[config.mk]
export PLATFORM = ihp-sg13g2
export DESIGN_NAME = shared_resource_port
export DESIGN_NICKNAME = d
export VERILOG_FILES = /design/src/rtl/shared_resource_port.sv
export SDC_FILE = /design/constraint.sdc
export NUM_CORES = 1
export LEC_CHECK = 0
export ABC_AREA = 1
export BUFFER_PORTS_ARGS = -buffer_cell sg13g2_buf_2
export CORE_UTILIZATION = 47
export CTS_CLUSTER_DIAMETER = 40
export CTS_CLUSTER_SIZE = 8
export DETAILED_ROUTE_END_ITERATION = 8
export PLACE_DENSITY = 0.9
export SYNTH_ARGS = -nofsm -noshare
export SYNTH_HDL_FRONTEND = slang
export SYNTH_SLANG_ARGS = --single-unit
[constraint.sdc]
create_clock -name clk -period 3 [get_ports clk]
set_input_delay 0.6 -clock clk [delete_from_list [all_inputs] [get_ports clk]]
set_output_delay 0.6 -clock clk [all_outputs]
set_load 0.005 [all_outputs]
[src/rtl/shared_resource_port.sv]
// Shared-resource output port: forwards the granted client's burst onto one
// registered resource bus, locking ownership for the whole burst.
module shared_resource_port #(
    parameter int unsigned N         = 8,
    parameter int unsigned DW        = 32,
    parameter int unsigned MAX_BURST = 16,
    localparam int unsigned OW       = (N > 1) ? $clog2(N) : 1
) (
    input  logic            clk,
    input  logic            rst_n,
    input  logic [N-1:0]    grant,
    input  logic [N-1:0]    cmd_valid,
    input  logic [N*DW-1:0] cmd_data,
    input  logic [N-1:0]    cmd_last,
    output logic [N-1:0]    cmd_ready,
    output logic            res_valid,
    output logic [DW-1:0]   res_data,
    output logic            res_last,
    output logic [OW-1:0]   res_owner,
    input  logic            res_ready,
    output logic [N-1:0]    done,
    output logic            busy,
    output logic            trunc_err,
    output logic            grant_err
);

    localparam int unsigned CW = $clog2(MAX_BURST + 1);

    typedef enum logic {IDLE, BUSY} state_t;

    state_t          state, state_d;
    logic [OW-1:0]   owner, owner_d;
    logic [CW-1:0]   beat_cnt, beat_cnt_d;

    logic [OW-1:0]   grant_idx;
    logic            grant_onehot;
    logic [OW-1:0]   sel;
    logic            sel_ok, space, acc, eff_last;
    logic            sel_valid, sel_last;
    logic [DW-1:0]   sel_data;

    logic            res_valid_d, res_last_d, trunc_err_d, grant_err_d;
    logic [DW-1:0]   res_data_d;
    logic [OW-1:0]   res_owner_d;
    logic [N-1:0]    done_d;

    // Grant encoder and one-hot qualification
    always_comb begin
        grant_idx = '0;
        for (int i = 0; i < N; i++) begin
            if (grant[i]) grant_idx = OW'(i);
        end
        grant_onehot = (grant != '0) && ((grant & (grant - N'(1))) == '0);
    end

    // Next-state, ready generation and output-stage update
    always_comb begin
        state_d     = state;
        owner_d     = owner;
        beat_cnt_d  = beat_cnt;
        res_valid_d = res_valid;
        res_data_d  = res_data;
        res_last_d  = res_last;
        res_owner_d = res_owner;
        done_d      = '0;
        trunc_err_d = 1'b0;
        grant_err_d = 1'b0;
        cmd_ready   = '0;
        sel_valid   = 1'b0;
        sel_last    = 1'b0;
        sel_data    = '0;

        sel    = (state == BUSY) ? owner : grant_idx;
        sel_ok = (state == BUSY) || grant_onehot;
        space  = !res_valid || res_ready;

        for (int i = 0; i < N; i++) begin
            if (OW'(i) == sel) begin
                cmd_ready[i] = sel_ok && space && rst_n;
                sel_valid    = cmd_valid[i];
                sel_last     = cmd_last[i];
                sel_data     = cmd_data[i*DW +: DW];
            end
        end

        acc      = sel_valid && sel_ok && space && rst_n;
        eff_last = sel_last || (beat_cnt == CW'(MAX_BURST - 1));

        if (acc) begin
            res_valid_d = 1'b1;
            res_data_d  = sel_data;
            res_owner_d = sel;
            res_last_d  = eff_last;
            if (eff_last) begin
                done_d      = N'(1) << sel;
                trunc_err_d = !sel_last;
                state_d     = IDLE;
                beat_cnt_d  = '0;
            end else begin
                state_d = BUSY;
                if (state == IDLE) begin
                    owner_d    = sel;
                    beat_cnt_d = CW'(1);
                end else begin
                    beat_cnt_d = beat_cnt + CW'(1);
                end
            end
        end else if (res_valid && res_ready) begin
            res_valid_d = 1'b0;
            res_last_d  = 1'b0;
        end

        if ((state == IDLE) && (grant != '0) && !grant_onehot) grant_err_d = 1'b1;
    end

    // State and output registers
    always_ff @(posedge clk or negedge rst_n) begin
        if (!rst_n) begin
            state     <= IDLE;
            owner     <= '0;
            beat_cnt  <= '0;
            res_valid <= 1'b0;
            res_data  <= '0;
            res_last  <= 1'b0;
            res_owner <= '0;
            done      <= '0;
            busy      <= 1'b0;
            trunc_err <= 1'b0;
            grant_err <= 1'b0;
        end else begin
            state     <= state_d;
            owner     <= owner_d;
            beat_cnt  <= beat_cnt_d;
            res_valid <= res_valid_d;
            res_data  <= res_data_d;
            res_last  <= res_last_d;
            res_owner <= res_owner_d;
            done      <= done_d;
            busy      <= (state_d == BUSY);
            trunc_err <= trunc_err_d;
            grant_err <= grant_err_d;
        end
    end

endmodule

[ihp-sg13g2_excerpts/config.mk]
# From ihp-sg13g2/config.mk (excerpt)
# The design's config.mk overrides what is set with ?=.
export DONT_USE_CELLS += \
sg13g2_lgcp_1 \
sg13g2_sighold \
sg13g2_slgcp_1 \
sg13g2_dfrbp_2
export IO_PLACER_V ?= Metal2
export IO_PLACER_H ?= Metal3
export CORE_MARGIN ?= 17.5
export PLACE_DENSITY ?= 0.65
export MIN_ROUTING_LAYER    ?= Metal2
export MAX_ROUTING_LAYER    ?= Metal5
[ihp-sg13g2_excerpts/tech.lef]
# From ihp-sg13g2/lef/sg13g2_tech.lef (excerpt)
LAYER Metal2
  TYPE ROUTING ;
  DIRECTION VERTICAL ;
  PITCH 0.48 ;
  WIDTH 0.20 ;
END Metal2
LAYER Metal3
  TYPE ROUTING ;
  DIRECTION HORIZONTAL ;
  PITCH 0.42 ;
  WIDTH 0.20 ;
END Metal3
LAYER Metal4
  TYPE ROUTING ;
  DIRECTION VERTICAL ;
  PITCH 0.48 ;
  WIDTH 0.20 ;
END Metal4
LAYER Metal5
  TYPE ROUTING ;
  DIRECTION HORIZONTAL ;
  PITCH 0.42 ;
  WIDTH 0.20 ;
END Metal5
# From ihp-sg13g2/lef/sg13g2_stdcell.lef (excerpt)
SITE CoreSite
  CLASS CORE ;
  SIZE 0.48 BY 3.78 ;
END CoreSite
[ihp-sg13g2_excerpts/setRC.tcl]
# From ihp-sg13g2/setRC.tcl (excerpt)
# Resistance in kohm and capacitance in pF, per um of wire. Final timing uses extracted values instead.
set_layer_rc -layer Metal2 -resistance 2.53519E-03 -capacitance 1.69121E-04
set_layer_rc -layer Metal3 -resistance 1.54329E-03 -capacitance 1.82832E-04
set_layer_rc -layer Metal4 -resistance 6.31424E-04 -capacitance 1.66454E-04
set_layer_rc -layer Metal5 -resistance 6.84051E-04 -capacitance 8.57431E-05
set_wire_rc -signal -resistance 2.07259E-03 -capacitance 1.73072E-04
set_wire_rc -clock -resistance 2.48603E-03 -capacitance 1.44812E-04
[ihp-sg13g2_excerpts/cells.lib]
/* Parts of the Liberty data used for synthesis and timing (excerpt, values as in the source).
   Cells: for some kinds of gate, the type with the most total area after synthesis of the first
   run. Some cells of the worst setup path after layout of the first run are included. Some of that
   path's arcs have their delay table, with only the index points near the path's slews and loads.
   Where several tables fit an arc's edges, the slowest sets its delay; tables that set no delay on
   this path are left out. The other tables are samples, cut to their first index points. Other
   cells, attributes and tables are omitted. */
/* ihp-sg13g2/lib/sg13g2_stdcell_typ_1p20V_25C.lib */
library (sg13g2_stdcell_typ_1p20V_25C) {
  delay_model : table_lookup;
  capacitive_load_unit (1,pf);
  leakage_power_unit : "1pW";
  time_unit : "1ns";
  voltage_unit : "1V";
  nom_temperature : 25;
  nom_voltage : 1.2;
  operating_conditions (sg13g2_stdcell_typ_1p20V_25C) {
    process : 1;
    temperature : 25;
    voltage : 1.2;
  }
  power_lut_template (POWER_7x7ds1) {
    variable_1 : input_transition_time;
    variable_2 : total_output_net_capacitance;
  }
  lu_table_template (TIMING_DELAY_7x7ds1) {
    variable_1 : input_net_transition;
    variable_2 : total_output_net_capacitance;
  }
  power_lut_template (passive_POWER_7x1ds1) {
    variable_1 : input_transition_time;
  }
  cell (sg13g2_a21oi_1) {
    area : 9.072;
    pin (Y) {
      direction : "output";
      function : "!((A1*A2)+B1)";
      timing () {
        related_pin : "B1";
        timing_sense : negative_unate;
        timing_type : combinational;
        when : "(A1 * !A2)";
        cell_fall (TIMING_DELAY_7x7ds1) {
          index_1 ("0.0186, 0.0966");
          index_2 ("0.001, 0.0234, 0.039");
          values ( \
            "0.0222611, 0.0743531, 0.10908", \
            "0.0440485, 0.120523, 0.158282" \
          );
        }
      }
    }
    pin (A1) {
      direction : "input";
      capacitance : 0.00301392;
    }
    pin (A2) {
      direction : "input";
      capacitance : 0.00304949;
    }
    pin (B1) {
      direction : "input";
      capacitance : 0.00287829;
    }
  }
  cell (sg13g2_a22oi_1) {
    area : 10.8486;
    cell_leakage_power : 138.865;
    pin (Y) {
      direction : "output";
      function : "!((A1*A2)+(B1*B2))";
      internal_power () {
        related_pin : "B2";
        rise_power (POWER_7x7ds1) {
          index_1 ("0.0186, 0.0966, 0.174");
          index_2 ("0.001, 0.0234");
          values ( \
            "0.00281697, 0.00308297", \
            "0.0025287, 0.00283682", \
            "0.00258575, 0.00281569" \
          );
        }
      }
    }
    pin (A1) {
      direction : "input";
      capacitance : 0.00310361;
    }
    pin (A2) {
      direction : "input";
      capacitance : 0.00309569;
    }
    pin (B1) {
      direction : "input";
      capacitance : 0.00303787;
    }
    pin (B2) {
      direction : "input";
      capacitance : 0.00301539;
    }
  }
  cell (sg13g2_buf_2) {
    area : 9.072;
    pin (X) {
      direction : "output";
      function : "A";
      timing () {
        related_pin : "A";
        timing_sense : positive_unate;
        timing_type : combinational;
        cell_rise (TIMING_DELAY_7x7ds1) {
          index_1 ("0.0186, 0.0966, 0.174");
          index_2 ("0.001, 0.0468");
          values ( \
            "0.0560683, 0.126202", \
            "0.0935084, 0.164723", \
            "0.117733, 0.190429" \
          );
        }
      }
    }
    pin (A) {
      direction : "input";
      capacitance : 0.00261926;
    }
  }
  cell (sg13g2_dfrbpq_1) {
    area : 48.9888;
    cell_leakage_power : 510.516;
    pin (Q) {
      direction : "output";
      function : "IQ";
      timing () {
        related_pin : "CLK";
        timing_sense : non_unate;
        timing_type : rising_edge;
        cell_rise (TIMING_DELAY_7x7ds1) {
          index_1 ("0.0186, 0.0966, 0.174");
          index_2 ("0.0234, 0.039, 0.0648, 0.108");
          values ( \
            "0.221556, 0.264872, 0.336742, 0.456284", \
            "0.259702, 0.303134, 0.374646, 0.494267", \
            "0.28525, 0.328671, 0.400172, 0.519756" \
          );
        }
      }
    }
    pin (CLK) {
      direction : "input";
      capacitance : 0.00276968;
      internal_power () {
        rise_power (passive_POWER_7x1ds1) {
          index_1 ("0.0186, 0.0966");
          values ( \
            "0.0110468, 0.0106605" \
          );
        }
      }
    }
    pin (D) {
      direction : "input";
      capacitance : 0.00141962;
    }
    pin (RESET_B) {
      direction : "input";
      capacitance : 0.00508666;
    }
    ff (IQ,IQN) {
      clear : "RESET_B'";
      clocked_on : "CLK";
      next_state : "D";
    }
  }
  cell (sg13g2_inv_1) {
    area : 5.4432;
    pin (Y) {
      direction : "output";
      function : "!(A)";
      timing () {
        related_pin : "A";
        timing_sense : negative_unate;
        timing_type : combinational;
        cell_fall (TIMING_DELAY_7x7ds1) {
          index_1 ("0.0966, 0.174, 0.3294");
          index_2 ("0.001, 0.0234, 0.039");
          values ( \
            "0.0396842, 0.11785, 0.155482", \
            "0.0504068, 0.151895, 0.196172", \
            "0.0639681, 0.20284, 0.259958" \
          );
        }
      }
    }
    pin (A) {
      direction : "input";
      capacitance : 0.00286745;
    }
  }
  cell (sg13g2_nand2_1) {
    area : 7.2576;
    cell_leakage_power : 81.2456;
    pin (Y) {
      direction : "output";
      function : "!(A*B)";
    }
    pin (A) {
      direction : "input";
      capacitance : 0.00288593;
    }
    pin (B) {
      direction : "input";
      capacitance : 0.00297812;
    }
  }
  cell (sg13g2_nor2_1) {
    area : 7.2576;
    pin (Y) {
      direction : "output";
      function : "!(A+B)";
      timing () {
        related_pin : "A";
        timing_sense : negative_unate;
        timing_type : combinational;
        cell_rise (TIMING_DELAY_7x7ds1) {
          index_1 ("0.0966, 0.174");
          index_2 ("0.001, 0.0234");
          values ( \
            "0.0656106, 0.20404", \
            "0.078468, 0.231196" \
          );
        }
      }
    }
    pin (A) {
      direction : "input";
      capacitance : 0.00304068;
    }
    pin (B) {
      direction : "input";
      capacitance : 0.00291906;
    }
  }
}
Yosys cells after proc, flatten, opt, wreduce, memory -nomap -nowiden. Index checks and enable logic that the tools add are counted. W data, S select, Z words.

Multiplexer cells: 51. Add/subtract/negate cells: 2. Bitwise logic cells: 3. Reduce and logical (&&, ||, !) cells: 20. Shift operators: 1. Equality and inequality tests: 8.

Operator list (count): $mux W32 (8); $mux W1 (32); $mux W8 (2); $mux W3 (5); $eq A3 B3 Y1 const A (4); $mux W5 (2); $logic_and A1 B1 Y1 (9); $and A8 B8 Y8 (1); $logic_not A8 Y1 (1); $reduce_bool A8 Y1 (1); $shl A1 B3 Y8 const A (1); $sub A8 B1 Y8 const B (1); $eq A2 B3 Y1 const A (2); $add A5 B1 Y5 const B (1); $eq A5 B4 Y1 const B (1); $mux W2 (2); $eq A1 B3 Y1 const A (1); $logic_not A1 Y1 (3); $logic_not A3 Y1 (1); $logic_or A1 B1 Y1 (3); $reduce_and A3 Y1 (1); $not A1 Y1 (2); $reduce_bool A2 Y1 (1).

Logic and storage cells: 95. Flip-flop bits (word level): 56.

Depth between registers and ports, before layout. Gate-level depths: netlist of the first run.

Depth in word-level cells: 21. Depth in mapped cells: 20.

Least setup slack after synthesis of the first run. OpenSTA, ideal clock, no wires.

Path kind: in2out. Start: in grant[5]. End: out cmd_ready[1]. Arrival: 1.466 ns. Path slack: 0.934 ns. Stages on the path: 10. Cells stage by stage: nor2_2 nand3_1 o21ai_1 buf_4 inv_4 nor3_1 buf_2 buf_1 inv_1 nor2_1.

Longest elaborated chain between the ends: 8. Elaborated cells between the ends (all ways): 14. Classes of those cells: add/sub (1); eq/ne (1); mux (5); bitwise (1); reduce/logical (6).

RTL lines: start: declaration (RTL line 11) `input logic [N-1:0] grant,`; $sub A8 B1 Y8 (RTL line 53) `grant_onehot = (grant != '0) && ((grant & (grant - N'(1))) == '0);`; $and A8 B8 Y8 (RTL line 53); $logic_not A8 Y1 (RTL line 53); $logic_and A1 B1 Y1 (RTL line 53); $logic_or A1 B1 Y1 (RTL line 74) `sel_ok = (state == BUSY) || grant_onehot;`; $logic_and A1 B1 Y1 (2 in series) (RTL line 79) `cmd_ready[i] = sel_ok && space && rst_n;`; $mux W1 (*) (RTL line 78) `if (OW'(i) == sel) begin`; end: declaration (RTL line 15) `output logic [N-1:0] cmd_ready,`.

Every way passes the cells marked *; elsewhere a longest branch is shown, timed or not.

Worst setup path after layout of the first run.
Start: reg state. End: out cmd_ready[2].

Longest elaborated chain between the ends: 4. Elaborated cells between the ends (all ways): 6. Classes of those cells: eq/ne (1); mux (2); reduce/logical (3).

RTL lines: start: declaration (RTL line 31) `state_t state, state_d;`; start signal: assignment (RTL line 131) `state <= state_d;`; branches (longest 3 deep; another with $mux W3); $mux W1 (*) (RTL line 78).

Mark *: on every way between the ends.

Use of the excerpt's cells after synthesis of the first run.
Instances and area: dfrbpq_1 (count 56, area 2743.4 um2); a22oi_1 (count 74, area 802.8 um2); nand2_1 (count 72, area 522.5 um2); a21oi_1 (count 41, area 372.0 um2); nor2_1 (count 38, area 275.8 um2); inv_1 (count 41, area 223.2 um2); buf_2 (count 7, area 63.5 um2); other types (19) (count 207, area 2293.4 um2); total (count 536, area 7296.5 um2).

Slew, load and delay along the final worst setup path of the first run. With extracted wires. A load is pins plus wire; the timer also models wire resistance, so a delay can differ from the table's value at that load.

Path kind: reg2out. Clock arrival at the launching flip-flop: 0.2321 ns.

Arcs: dfrbpq_1 (timing arc CLK to Q, edges rise to rise, wire delay to the input 0.0000 ns, slew at the input 0.0463 ns, fanout 6, output load 0.0483 pF, arc delay 0.3035 ns, arrival at the output 0.5356 ns); inv_4 (timing arc A to Y, edges rise to fall, wire delay to the input 0.0014 ns, slew at the input 0.2002 ns, fanout 2, output load 0.0064 pF, arc delay 0.0485 ns, arrival at the output 0.5855 ns); buf_1 (timing arc A to X, edges fall to fall, wire delay to the input 0.0000 ns, slew at the input 0.0365 ns, fanout 8, output load 0.0368 pF, arc delay 0.1452 ns, arrival at the output 0.7307 ns); nand2_1 (timing arc B to Y, edges fall to rise, wire delay to the input 0.0005 ns, slew at the input 0.1194 ns, fanout 1, output load 0.0034 pF, arc delay 0.0656 ns, arrival at the output 0.7967 ns); a21oi_1 (timing arc B1 to Y, edges rise to fall, wire delay to the input 0.0000 ns, slew at the input 0.0463 ns, fanout 1, output load 0.0080 pF, arc delay 0.0490 ns, arrival at the output 0.8457 ns); a21oi_2 (timing arc B1 to Y, edges fall to rise, wire delay to the input 0.0001 ns, slew at the input 0.0680 ns, fanout 7, output load 0.0436 pF, arc delay 0.1890 ns, arrival at the output 1.0348 ns); inv_4 (timing arc A to Y, edges rise to fall, wire delay to the input 0.0007 ns, slew at the input 0.2026 ns, fanout 4, output load 0.0199 pF, arc delay 0.0661 ns, arrival at the output 1.1016 ns); buf_1 (timing arc A to X, edges fall to fall, wire delay to the input 0.0001 ns, slew at the input 0.0474 ns, fanout 6, output load 0.0327 pF, arc delay 0.1413 ns, arrival at the output 1.2429 ns); nor3_2 (timing arc A to Y, edges fall to rise, wire delay to the input 0.0004 ns, slew at the input 0.1069 ns, fanout 5, output load 0.0386 pF, arc delay 0.2673 ns, arrival at the output 1.5106 ns); inv_1 (timing arc A to Y, edges rise to fall, wire delay to the input 0.0006 ns, slew at the input 0.2742 ns, fanout 4, output load 0.0228 pF, arc delay 0.1811 ns, arrival at the output 1.6922 ns); nor2_1 (timing arc A to Y, edges fall to rise, wire delay to the input 0.0002 ns, slew at the input 0.1356 ns, fanout 1, output load 0.0046 pF, arc delay 0.0956 ns, arrival at the output 1.7881 ns); buf_2 (timing arc A to X, edges rise to rise, wire delay to the input 0.0000 ns, slew at the input 0.0704 ns, fanout 1, output load 0.0099 pF, arc delay 0.0947 ns, arrival at the output 1.8828 ns).

Arrival: 1.8829 ns. Data required time: 2.4000 ns. Path slack: 0.5171 ns.

==> results of run 1 <==
==> sequential cells by signal, indices dropped and copies added (netlist names) <==
register,cells
beat_cnt,5
state,1
done,8
res_valid,1
owner,3
res_data,32
res_owner,3
trunc_err,1
res_last,1
grant_err,1
==> final timing paths <==
| check | from | end | slack, ns | cells after the start |
|---|---|---|---|---|
| hold / removal | beat_cnt[4] | beat_cnt[4] | 0.29 | 1 |
| max in group asynchronous | rst_n | res_data[22] | 1.39 | 6 |
| hold reg to reg | beat_cnt[4] | beat_cnt[4] | 0.29 | 1 |
| setup / recovery | state | cmd_ready[2] | 0.52 | 11 |
| min in group asynchronous | rst_n | beat_cnt[2] | 0.76 | 2 |
| setup reg to reg | state | res_data[1] | 0.69 | 15 |
==> power by group <==
| group | internal (uW) | switching, uW |
|---|---|---|
| logic | 817 | 1110 |
| clock network | 111 | 150 |
| registers | 1410 | 109 |
==> worst max-delay path: stages (launching register included) <==
cell      delay, ns
dfrbpq_1       0.30
inv_4          0.05
buf_1          0.15
nand2_1        0.07
a21oi_1        0.05
a21oi_2        0.19
inv_4          0.07
buf_1          0.14
nor3_2         0.27
inv_1          0.18
nor2_1         0.10
buf_2          0.09
==> metrics by stage <==
stage / std cells / util (%)
floorplan: 536 / -
global placement: 896 / 69.2
detailed placement: 896 / 69.2
CTS: 905 / 70.1
global route: 905 / 70.1
finish: 905 / 70.1
==> final cells by class <==
| type | count | share of cell area, % |
|---|---|---|
| clock buffers | 9 | 1.24 |
| flip-flops and latches | 56 | 26.0 |
| repair buffers | 397 | 33.2 |
| multi-input cells | 396 | 36.9 |
| inverters | 47 | 2.63 |
==> cells by family (layout without fill, tap and decap cells) <==
group	Yosys count	in the layout	share of synthesized area [%]
compound gates	142	142	19.8
simple gates	228	228	27.1
flops	56	56	37.6
buf+inv	84	453	9.08
mux	26	26	6.47
==> cells in the final DEF (no fill, tap or decap), drive strengths merged <==
master / Yosys / layout
nor2: 41 / 41
buf: 37 / 406
o21ai: 23 / 23
a21oi: 42 / 42
inv: 47 / 47
nand2: 76 / 76
nand3: 16 / 16
nor2b: 38 / 38
dfrbpq: 56 / 56
nand2b: 2 / 2
nand4: 31 / 31
a22oi: 74 / 74
nor3: 16 / 16
and2: 8 / 8
a221oi: 3 / 3
mux2: 26 / 26
==> layer usage <==
metal	routed length, um	GRT usage [%]
Metal2	12500	32.5
Metal3	14700	26.4
Metal4	1630	0.639
Metal5	14	0
==> cell usage after synthesis <==
cell	count
nand2_1	72
nand4_1	31
o21ai_1	23
nand3_1	16
nor2_2	3
inv_2	3
a221oi_1	3
nor3_2	5
inv_1	41
nand2_2	4
and2_1	8
buf_2	7
a21oi_2	1
inv_4	3
a21oi_1	41
nor2_1	38
nor2b_1	37
nor2b_2	1
buf_4	3
nor3_1	11
mux2_1	26
buf_8	5
buf_1	22
a22oi_1	74
nand2b_1	2
dfrbpq_1	56
==> run_results.csv, run 1 <==
group,metric,value,unit
status,status,"finished clean",
yosys,synth_warnings,1,
cts,ctsResizeCount,0,
power_and_ir_drop,peakVddDrop,6170,uV
yosys,synth_top_area_cell,"dfrbpq_1",
timing,finalCritPeriodShare,82.8,%
yosys,postSynthCellCount,536,
timing,whs,0.294,ns
drt,drc,0,
worst_setup_path,crit_required,2.40,ns
finish,area_delta_synth_final,44.4,%
cts,cts_tree,"built",
drt,viasPerCell,6.02,
timing,rsz0062_at_grt,"false",
worst_setup_path,startpoint_type,"flip-flop",
floorplanning,die_h,160,um
floorplanning,ios,339,
timing,layout_setup_ws,0.517,ns
placed_design,dp_hpwl,25.1,mm
placed_design,io_buffers,338,
global_route,grt_max_degree,9,
yosys,ys_seq_elements,56,
power_and_ir_drop,p_per_area,352,nW/um^2
worst_setup_path,cp_max_fo,8,
global_route,grt_pass1_wl,41.3,mm
yosys,synth_top_area_share,37.6,%
power_and_ir_drop,p_total,3710,uW
placed_design,dp_slack,0.459,ns
worst_setup_path,crit_type,"reg2out",
yosys,yosysSeqAreaShare,37.6,%
drt,firstDrtPassIters,4,
timing,max_freq,403,MHz
timing,worstMarginPinSlew,0.546,ns
yosys,ys_types,26,
cts,htreeDepth,3,
flow_run,timing.max_cap.violations,0,
power_and_ir_drop,p_leak,0.356,uW
cts,root_buffer,"buf_4",
drt,wire_per_inst,31.9,um
cts,cts_max_path_buffers,2,
timing,period_needed,2.48,ns
global_route,grt_remaining_overflow,0,
finish,layout-drive-gt1-share,40.6,%
drt,wirelength,28.9,mm
drt,num_vias,5447,
yosys,synth.avg_cell_area,13.6,um^2
timing,final_max_slew_viol_count,0,
yosys,synth_area,7300,um^2
worst_hold_path,hp-class,"reg2reg",
finish,fin_nets,1190,
cts,cts_hold_buf,0,
cts,clk_pin_slew,0.05,ns
timing,setup_viol,0,
worst_setup_path,arrival,1.88,ns
floorplanning,dieWidth,160,um
cts,cts_sinks,56,
finish,diodes,0,
timing,finalSetupTns,0,ns
cts,cts_setup_buffers,0,
floorplanning,core-area,15000,um^2
timing,slew_headroom,78.2,%
timing,worst_clock_skew,0.00838,ns
floorplanning,num_rows,32,
worst_setup_path,worstSetupEndpointType,"primary output",
finish,fillers,747,
timing,hold_violations,0,
global_route,grt_use_total,14.7,%
cts,cts_buffers,9,
cts,clk_latency,0.24,ns
finish,multi_input_area,3890,um^2
global_route,grt_pass1_vias,5543,
drt,detail_route.iter0.violations,419,
placed_design,gp_congestion,0.722,
global_route,antenna_found_initial,0,
floorplanning,start_util,48.5,%
timing,drv_fanout,0,
floorplanning,die_area,25500,um^2
finish,regArea,2740,um^2
floorplanning,tap_cells,0,
yosys,synth.top_cells.by_area,"dfrbpq_1 38%, a22oi_1 11%, nand2_1 7.2%, mux2_1 6.5%, a21oi_1 5.1%",
yosys,synth_nets,819,
drt,antenna_left,0,
placed_design,dpl-instance-area,10400,um^2
finish,postLayoutCellArea,10500,um^2
Power figures use the tool's default switching activity.
==> inputs of run 2 (changes only) <==
--- a/config.mk
+++ b/config.mk
@@ -7,11 +7,11 @@
 export LEC_CHECK = 0
 export ABC_AREA = 1
 export BUFFER_PORTS_ARGS = -buffer_cell sg13g2_buf_2
-export CORE_UTILIZATION = 47
+export CORE_UTILIZATION = 39
 export CTS_CLUSTER_DIAMETER = 40
 export CTS_CLUSTER_SIZE = 8
 export DETAILED_ROUTE_END_ITERATION = 8
-export PLACE_DENSITY = 0.9
+export PLACE_DENSITY = 0.79
 export SYNTH_ARGS = -nofsm -noshare
 export SYNTH_HDL_FRONTEND = slang
 export SYNTH_SLANG_ARGS = --single-unit
==> constraint.sdc (replaced) <==
create_clock -name clk -period 2 [get_ports clk]
set_input_delay 0.4 -clock clk [delete_from_list [all_inputs] [get_ports clk]]
set_output_delay 0.4 -clock clk [all_outputs]
set_load 0.005 [all_outputs]
==> run_results.csv, run 2 (synthesis results as in run 1) <==
group,metric,value,unit
worst_setup_path,worstPathBufferInverterCount,4,
finish,final_cell_mix,"352 x buf_2, 74 x a22oi_1, 72 x nand2_1",
timing,max_freq,527,MHz
global_route,grt_pass1_vias,5684,
floorplanning,core-area,18000,um^2
floorplanning,ios,339,
worst_setup_path,r2r_start,"state",
drt,antenna_left,0,
timing,whs,0.291,ns
finish,area_delta_synth_final,49.5,%
timing,finalSetupTns,0,ns
worst_setup_path,worstSetupEndpointType,"primary output",
drt,drc,0,
placed_design,gp_congestion,0.715,
drt,wirelength,29.6,mm
cts,clk_pin_slew,0.05,ns
timing,worst_clock_skew,0.00389,ns
worst_setup_path,crit_start,"grant[2]",
power_and_ir_drop,p_per_area,531,nW/um^2
status,status,"finished clean",
worst_setup_path,cp_top_family,"simple AND/OR/NAND/NOR gates",
timing,worstMarginPinSlew,0.365,ns
timing,slew_headroom,85.4,%
global_route,grt_use_total,13.1,%
drt,wire_per_inst,31.9,um
timing,finalCritPeriodShare,94.9,%
power_and_ir_drop,p_leak,0.514,uW
floorplanning,num_rows,35,
global_route,grt_pass1_wl,41.9,mm
finish,diodes,0,
floorplanning,start_util,40.5,%
cts,root_buffer,"buf_4",
worst_setup_path,r2r_end,"res_data[18]",
worst_setup_path,cpMaxStageDelayCell,"nand3_1",
floorplanning,die_h,172,um
finish,top_regs,"res_data x32, done x8, beat_cnt x5",
global_route,metal3_usage,24.6,%
global_route,use_metal4,0.0616,%
worst_setup_path,crit_path_max_incr_delay,0.13,ns
floorplanning,die_area,29500,um^2
finish,largest_register_ffs,32,
timing,drv_fanout,0,
flow_run,timing.max_cap.violations,0,
cts,cts_buffers,9,
global_route,grt_most_used_layer,"Metal2",
worst_hold_path,hp-class,"reg2reg",
worst_setup_path,crit_path_end,"cmd_ready[0]",
worst_hold_path,holdPathStages,1,
placed_design,io_buffers,338,
floorplanning,tap_cells,0,
placed_design,dp_hpwl,25.8,mm
worst_setup_path,reg2reg_slack,0.18,ns
cts,cts_sinks,56,
worst_setup_path,worstRegToRegCells,17,
global_route,grt_remaining_overflow,0,
drt,detail_route.iter0.violations,295,
finish,fin_nets,1215,
worst_setup_path,cp.depth,11,
global_route,grtUsagemetal2,27.8,%
finish,mostFrequentLayoutCell,"buf_2",
cts,cts_hold_buf,0,
worst_setup_path,crit_required,1.60,ns
worst_setup_path,startpoint_type,"primary input",
global_route,antenna_found_initial,0,
worst_setup_path,cp_max_fo,8,
drt,num_vias,5347,
timing,hold_violations,0,
global_route,grt_max_degree,9,
power_and_ir_drop,peakVddDrop,14100,uV
timing,final_max_slew_viol_count,0,
drt,firstDrtPassIters,4,
cts,htreeDepth,3,
cts,clk_latency,0.23,ns
timing,setup_viol,0,
cts,cts_tree,"built",
finish,top_register,"res_data",
cts,cts_max_path_buffers,2,
finish,layout-drive-gt1-share,42.6,%
worst_setup_path,crit_type,"in2out",
drt,viasPerCell,5.75,
floorplanning,dieWidth,172,um
worst_setup_path,crit_chain,"buf_2, nor2_1, nand3_1, buf_1, o21ai_1, nand4_1, nand2_1, and2_1, inv_2, nor2_1, buf_2",
worst_setup_path,arrival,1.50,ns
timing,period_needed,1.90,ns
==> run 2: worst min path at each step <==
stage | startpoint | to | slack (ns)
detailed placement | beat_cnt[4] | beat_cnt[4] | 0.28
global placement | beat_cnt[4] | beat_cnt[4] | 0.28
floorplan | beat_cnt[4] | beat_cnt[4] | 0.26
finish | beat_cnt[4] | beat_cnt[4] | 0.29
CTS | beat_cnt[4] | beat_cnt[4] | 0.30
global route | beat_cnt[4] | beat_cnt[4] | 0.32
==> run 2: power by group <==
part | switching [uW] | internal (uW) | total (uW)
logic | 1720 | 1430 | 3140
registers | 146 | 2110 | 2260
clock network | 226 | 166 | 392
total | 2090 | 3700 | 5800
==> run 2: final cells by class <==
class | count | area, um^2
sequential | 56 | 2740
clock buffer | 9 | 131
multi-input combinational | 396 | 3900
timing repair buffer | 422 | 3860
fill | 1026 | 7120
inverter | 47 | 279
==> run 2: through the flow <==
step	total power (uW)	cell area, um^2	instances	util, %	worst slack [ns]
floorplan	4050	7300	536	-	0.334
global placement	5330	10700	915	59.4	-0.0357
detailed placement	5380	10700	915	59.4	-0.0257
CTS	5760	10800	924	60.1	0.0346
global route	6190	10900	930	60.5	-0.00845
finish	5800	10900	930	60.5	0.102
==> run 2: timing repair <==
action / CTS / global route
setup buffers: 0 / 6
endpoints found under the setup margin: 0 / 8
resized for setup: 0 / 4
==> run 2: metal layers <==
metal / routed length [um] / up-vias / share of wire, %
Metal3: 15700 / 214 / 53
Metal2: 12600 / 2410 / 43
Metal4: 1250 / 4 / 4.2
Metal5: 14 / - / 0.047
Metal1: - / 2719 / -
==> inputs of run 3 (changes only) <==
--- a/config.mk
+++ b/config.mk
@@ -7,11 +7,11 @@
 export LEC_CHECK = 0
 export ABC_AREA = 1
 export BUFFER_PORTS_ARGS = -buffer_cell sg13g2_buf_2
-export CORE_UTILIZATION = 39
+export CORE_UTILIZATION = 47
 export CTS_CLUSTER_DIAMETER = 40
 export CTS_CLUSTER_SIZE = 8
 export DETAILED_ROUTE_END_ITERATION = 8
-export PLACE_DENSITY = 0.79
+export PLACE_DENSITY = 0.9
 export SYNTH_ARGS = -nofsm -noshare
 export SYNTH_HDL_FRONTEND = slang
 export SYNTH_SLANG_ARGS = --single-unit
==> constraint.sdc (replaced) <==
create_clock -name clk -period 2.37 [get_ports clk]
set_input_delay 0.474 -clock clk [delete_from_list [all_inputs] [get_ports clk]]
set_output_delay 0.474 -clock clk [all_outputs]
set_load 0.005 [all_outputs]
==> run_results.csv, run 3 (synthesis results as in run 1) <==
group,metric,value,unit
floorplanning,start_util,48.5,%
timing,rsz0062_at_grt,"false",
global_route,grt_remaining_overflow,0,
floorplanning,core-area,15000,um^2
global_route,grt_pass1_wl,41.9,mm
drt,detail_route.iter0.violations,431,
finish,largest_register_ffs,32,
timing,hold_violations,0,
cts,ctsResizeCount,0,
timing,worst_clock_skew,0.0133,ns
global_route,grt_pass1_vias,5590,
drt,wirelength,29.1,mm
worst_hold_path,holdPathStages,1,
timing,max_freq,458,MHz
worst_hold_path,hold_path_end,"beat_cnt[4]",
timing,drv_fanout,0,
placed_design,dp_hpwl,25.3,mm
finish,layout-drive-gt1-share,40.8,%
cts,cts_sinks,56,
cts,cts_tree,"built",
worst_setup_path,arrival,1.71,ns
finish,utilization,70.8,%
timing,worstMarginPinSlew,0.289,ns
finish,fillers,768,
timing,finalSetupTns,0,ns
power_and_ir_drop,p_per_area,446,nW/um^2
worst_hold_path,hp-class,"reg2reg",
worst_setup_path,r2r_end,"res_data[21]",
floorplanning,die_area,25500,um^2
worst_setup_path,worstRegToRegCells,12,
power_and_ir_drop,p_total,4750,uW
cts,htreeDepth,3,
cts,cts_max_path_buffers,2,
worst_setup_path,startpoint_type,"flip-flop",
floorplanning,tap_cells,0,
floorplanning,ios,339,
placed_design,io_buffers,338,
floorplanning,num_rows,32,
worst_setup_path,crit_required,1.90,ns
finish,top_regs,"res_data x32, done x8, beat_cnt x5",
finish,top_register,"res_data",
drt,viasPerCell,5.96,
cts,cts_hold_buf,0,
finish,area_delta_synth_final,46.0,%
placed_design,gp_congestion,0.718,
cts,clk_pin_slew,0.06,ns
flow_run,timing.max_cap.violations,0,
drt,firstDrtPassIters,5,
timing,whs,0.291,ns
global_route,grtUsagemetal2,33.3,%
worst_setup_path,crit_type,"reg2out",
worst_hold_path,hp-start,"beat_cnt[4]",
power_and_ir_drop,p_leak,0.346,uW
timing,slew_headroom,88.5,%
floorplanning,die_h,160,um
finish,diodes,0,
worst_setup_path,cp_max_fo,8,
timing,period_needed,2.18,ns
drt,num_vias,5464,
global_route,grt_use_total,14.9,%
drt,drc,0,
drt,antenna_left,0,
floorplanning,dieWidth,160,um
cts,root_buffer,"buf_4",
finish,final_cell_mix,"344 x buf_2, 74 x a22oi_1, 72 x nand2_1",
timing,finalCritPeriodShare,92.0,%
cts,cts_buffers,9,
global_route,use_metal4,0.781,%
worst_setup_path,reg2reg_slack,0.33,ns
finish,mostFrequentLayoutCell,"buf_2",
finish,fin_nets,1202,
worst_setup_path,r2r_start,"state",
timing,final_max_slew_viol_count,0,
status,status,"finished clean",
cts,cts_setup_buffers,0,
global_route,metal3_usage,26.3,%
global_route,antenna_found_initial,0,
drt,wire_per_inst,31.7,um
timing,setup_viol,0,
global_route,grt_max_degree,9,
power_and_ir_drop,peakVddDrop,7990,uV
global_route,grt_most_used_layer,"Metal2",
cts,clk_latency,0.24,ns
worst_setup_path,worstSetupEndpointType,"primary output",
## run 3: changes by cell type in the layout (fill, tap and decap cells not counted)
cell / previous run / this run
nor3_2: 6 / 5
inv_2: 4 / 3
inv_1: 40 / 41
buf_8: 7 / 1
buf_4: 15 / 9
nor3_1: 10 / 11
buf_1: 57 / 64
buf_2: 352 / 344
## run 3: layout make-up
cell class / instances / area (um^2) / area share, %
inverter: 47 / 278 / 2.61
clock buffer: 9 / 131 / 1.23
sequential: 56 / 2740 / 25.7
multi-input combinational: 396 / 3890 / 36.5
timing repair buffer: 409 / 3610 / 33.9
## run 3: critical path: stages, from the launching register on
cell and delay, ns:
dfrbpq_1 0.32, inv_4 0.06, buf_1 0.14, nor2_1 0.10, inv_1 0.06, nand2_2 0.09, buf_1 0.15, nand3_1 0.15
buf_1 0.20, nor2_1 0.10, buf_2 0.09
## run 3: metal layers
| metal | vias up | routed length [um] | share of wire [%] |
|---|---|---|---|
| Metal5 | - | 37 | 0.13 |
| Metal4 | 8 | 2050 | 7.1 |
| Metal3 | 308 | 14800 | 51 |
| Metal2 | 2458 | 12300 | 42 |
| Metal1 | 2690 | - | - |
## run 3: worst max path at each step
stage,start,endpoint,slack (ns)
after global placement,grant[2],res_data[14],0.18
after floorplan,grant[5],cmd_ready[1],0.56
after CTS,state,cmd_ready[6],0.19
after global routing,state,cmd_ready[6],0.05
after detailed placement,grant[5],res_data[21],0.14
final,state,cmd_ready[6],0.19
## run 3: power by group
| group | internal, uW | switching (uW) |
|---|---|---|
| combinational | 1070 | 1430 |
| sequential | 1780 | 136 |
| clock | 140 | 192 |
## run 3: stage by stage
stage	worst slack (ns)	instance area, um^2	std cells
after floorplan	0.556	7300	536
after global placement	0.181	10500	908
after detailed placement	0.143	10500	908
after CTS	0.195	10700	917
after global routing	0.0530	10700	917
final	0.189	10700	917
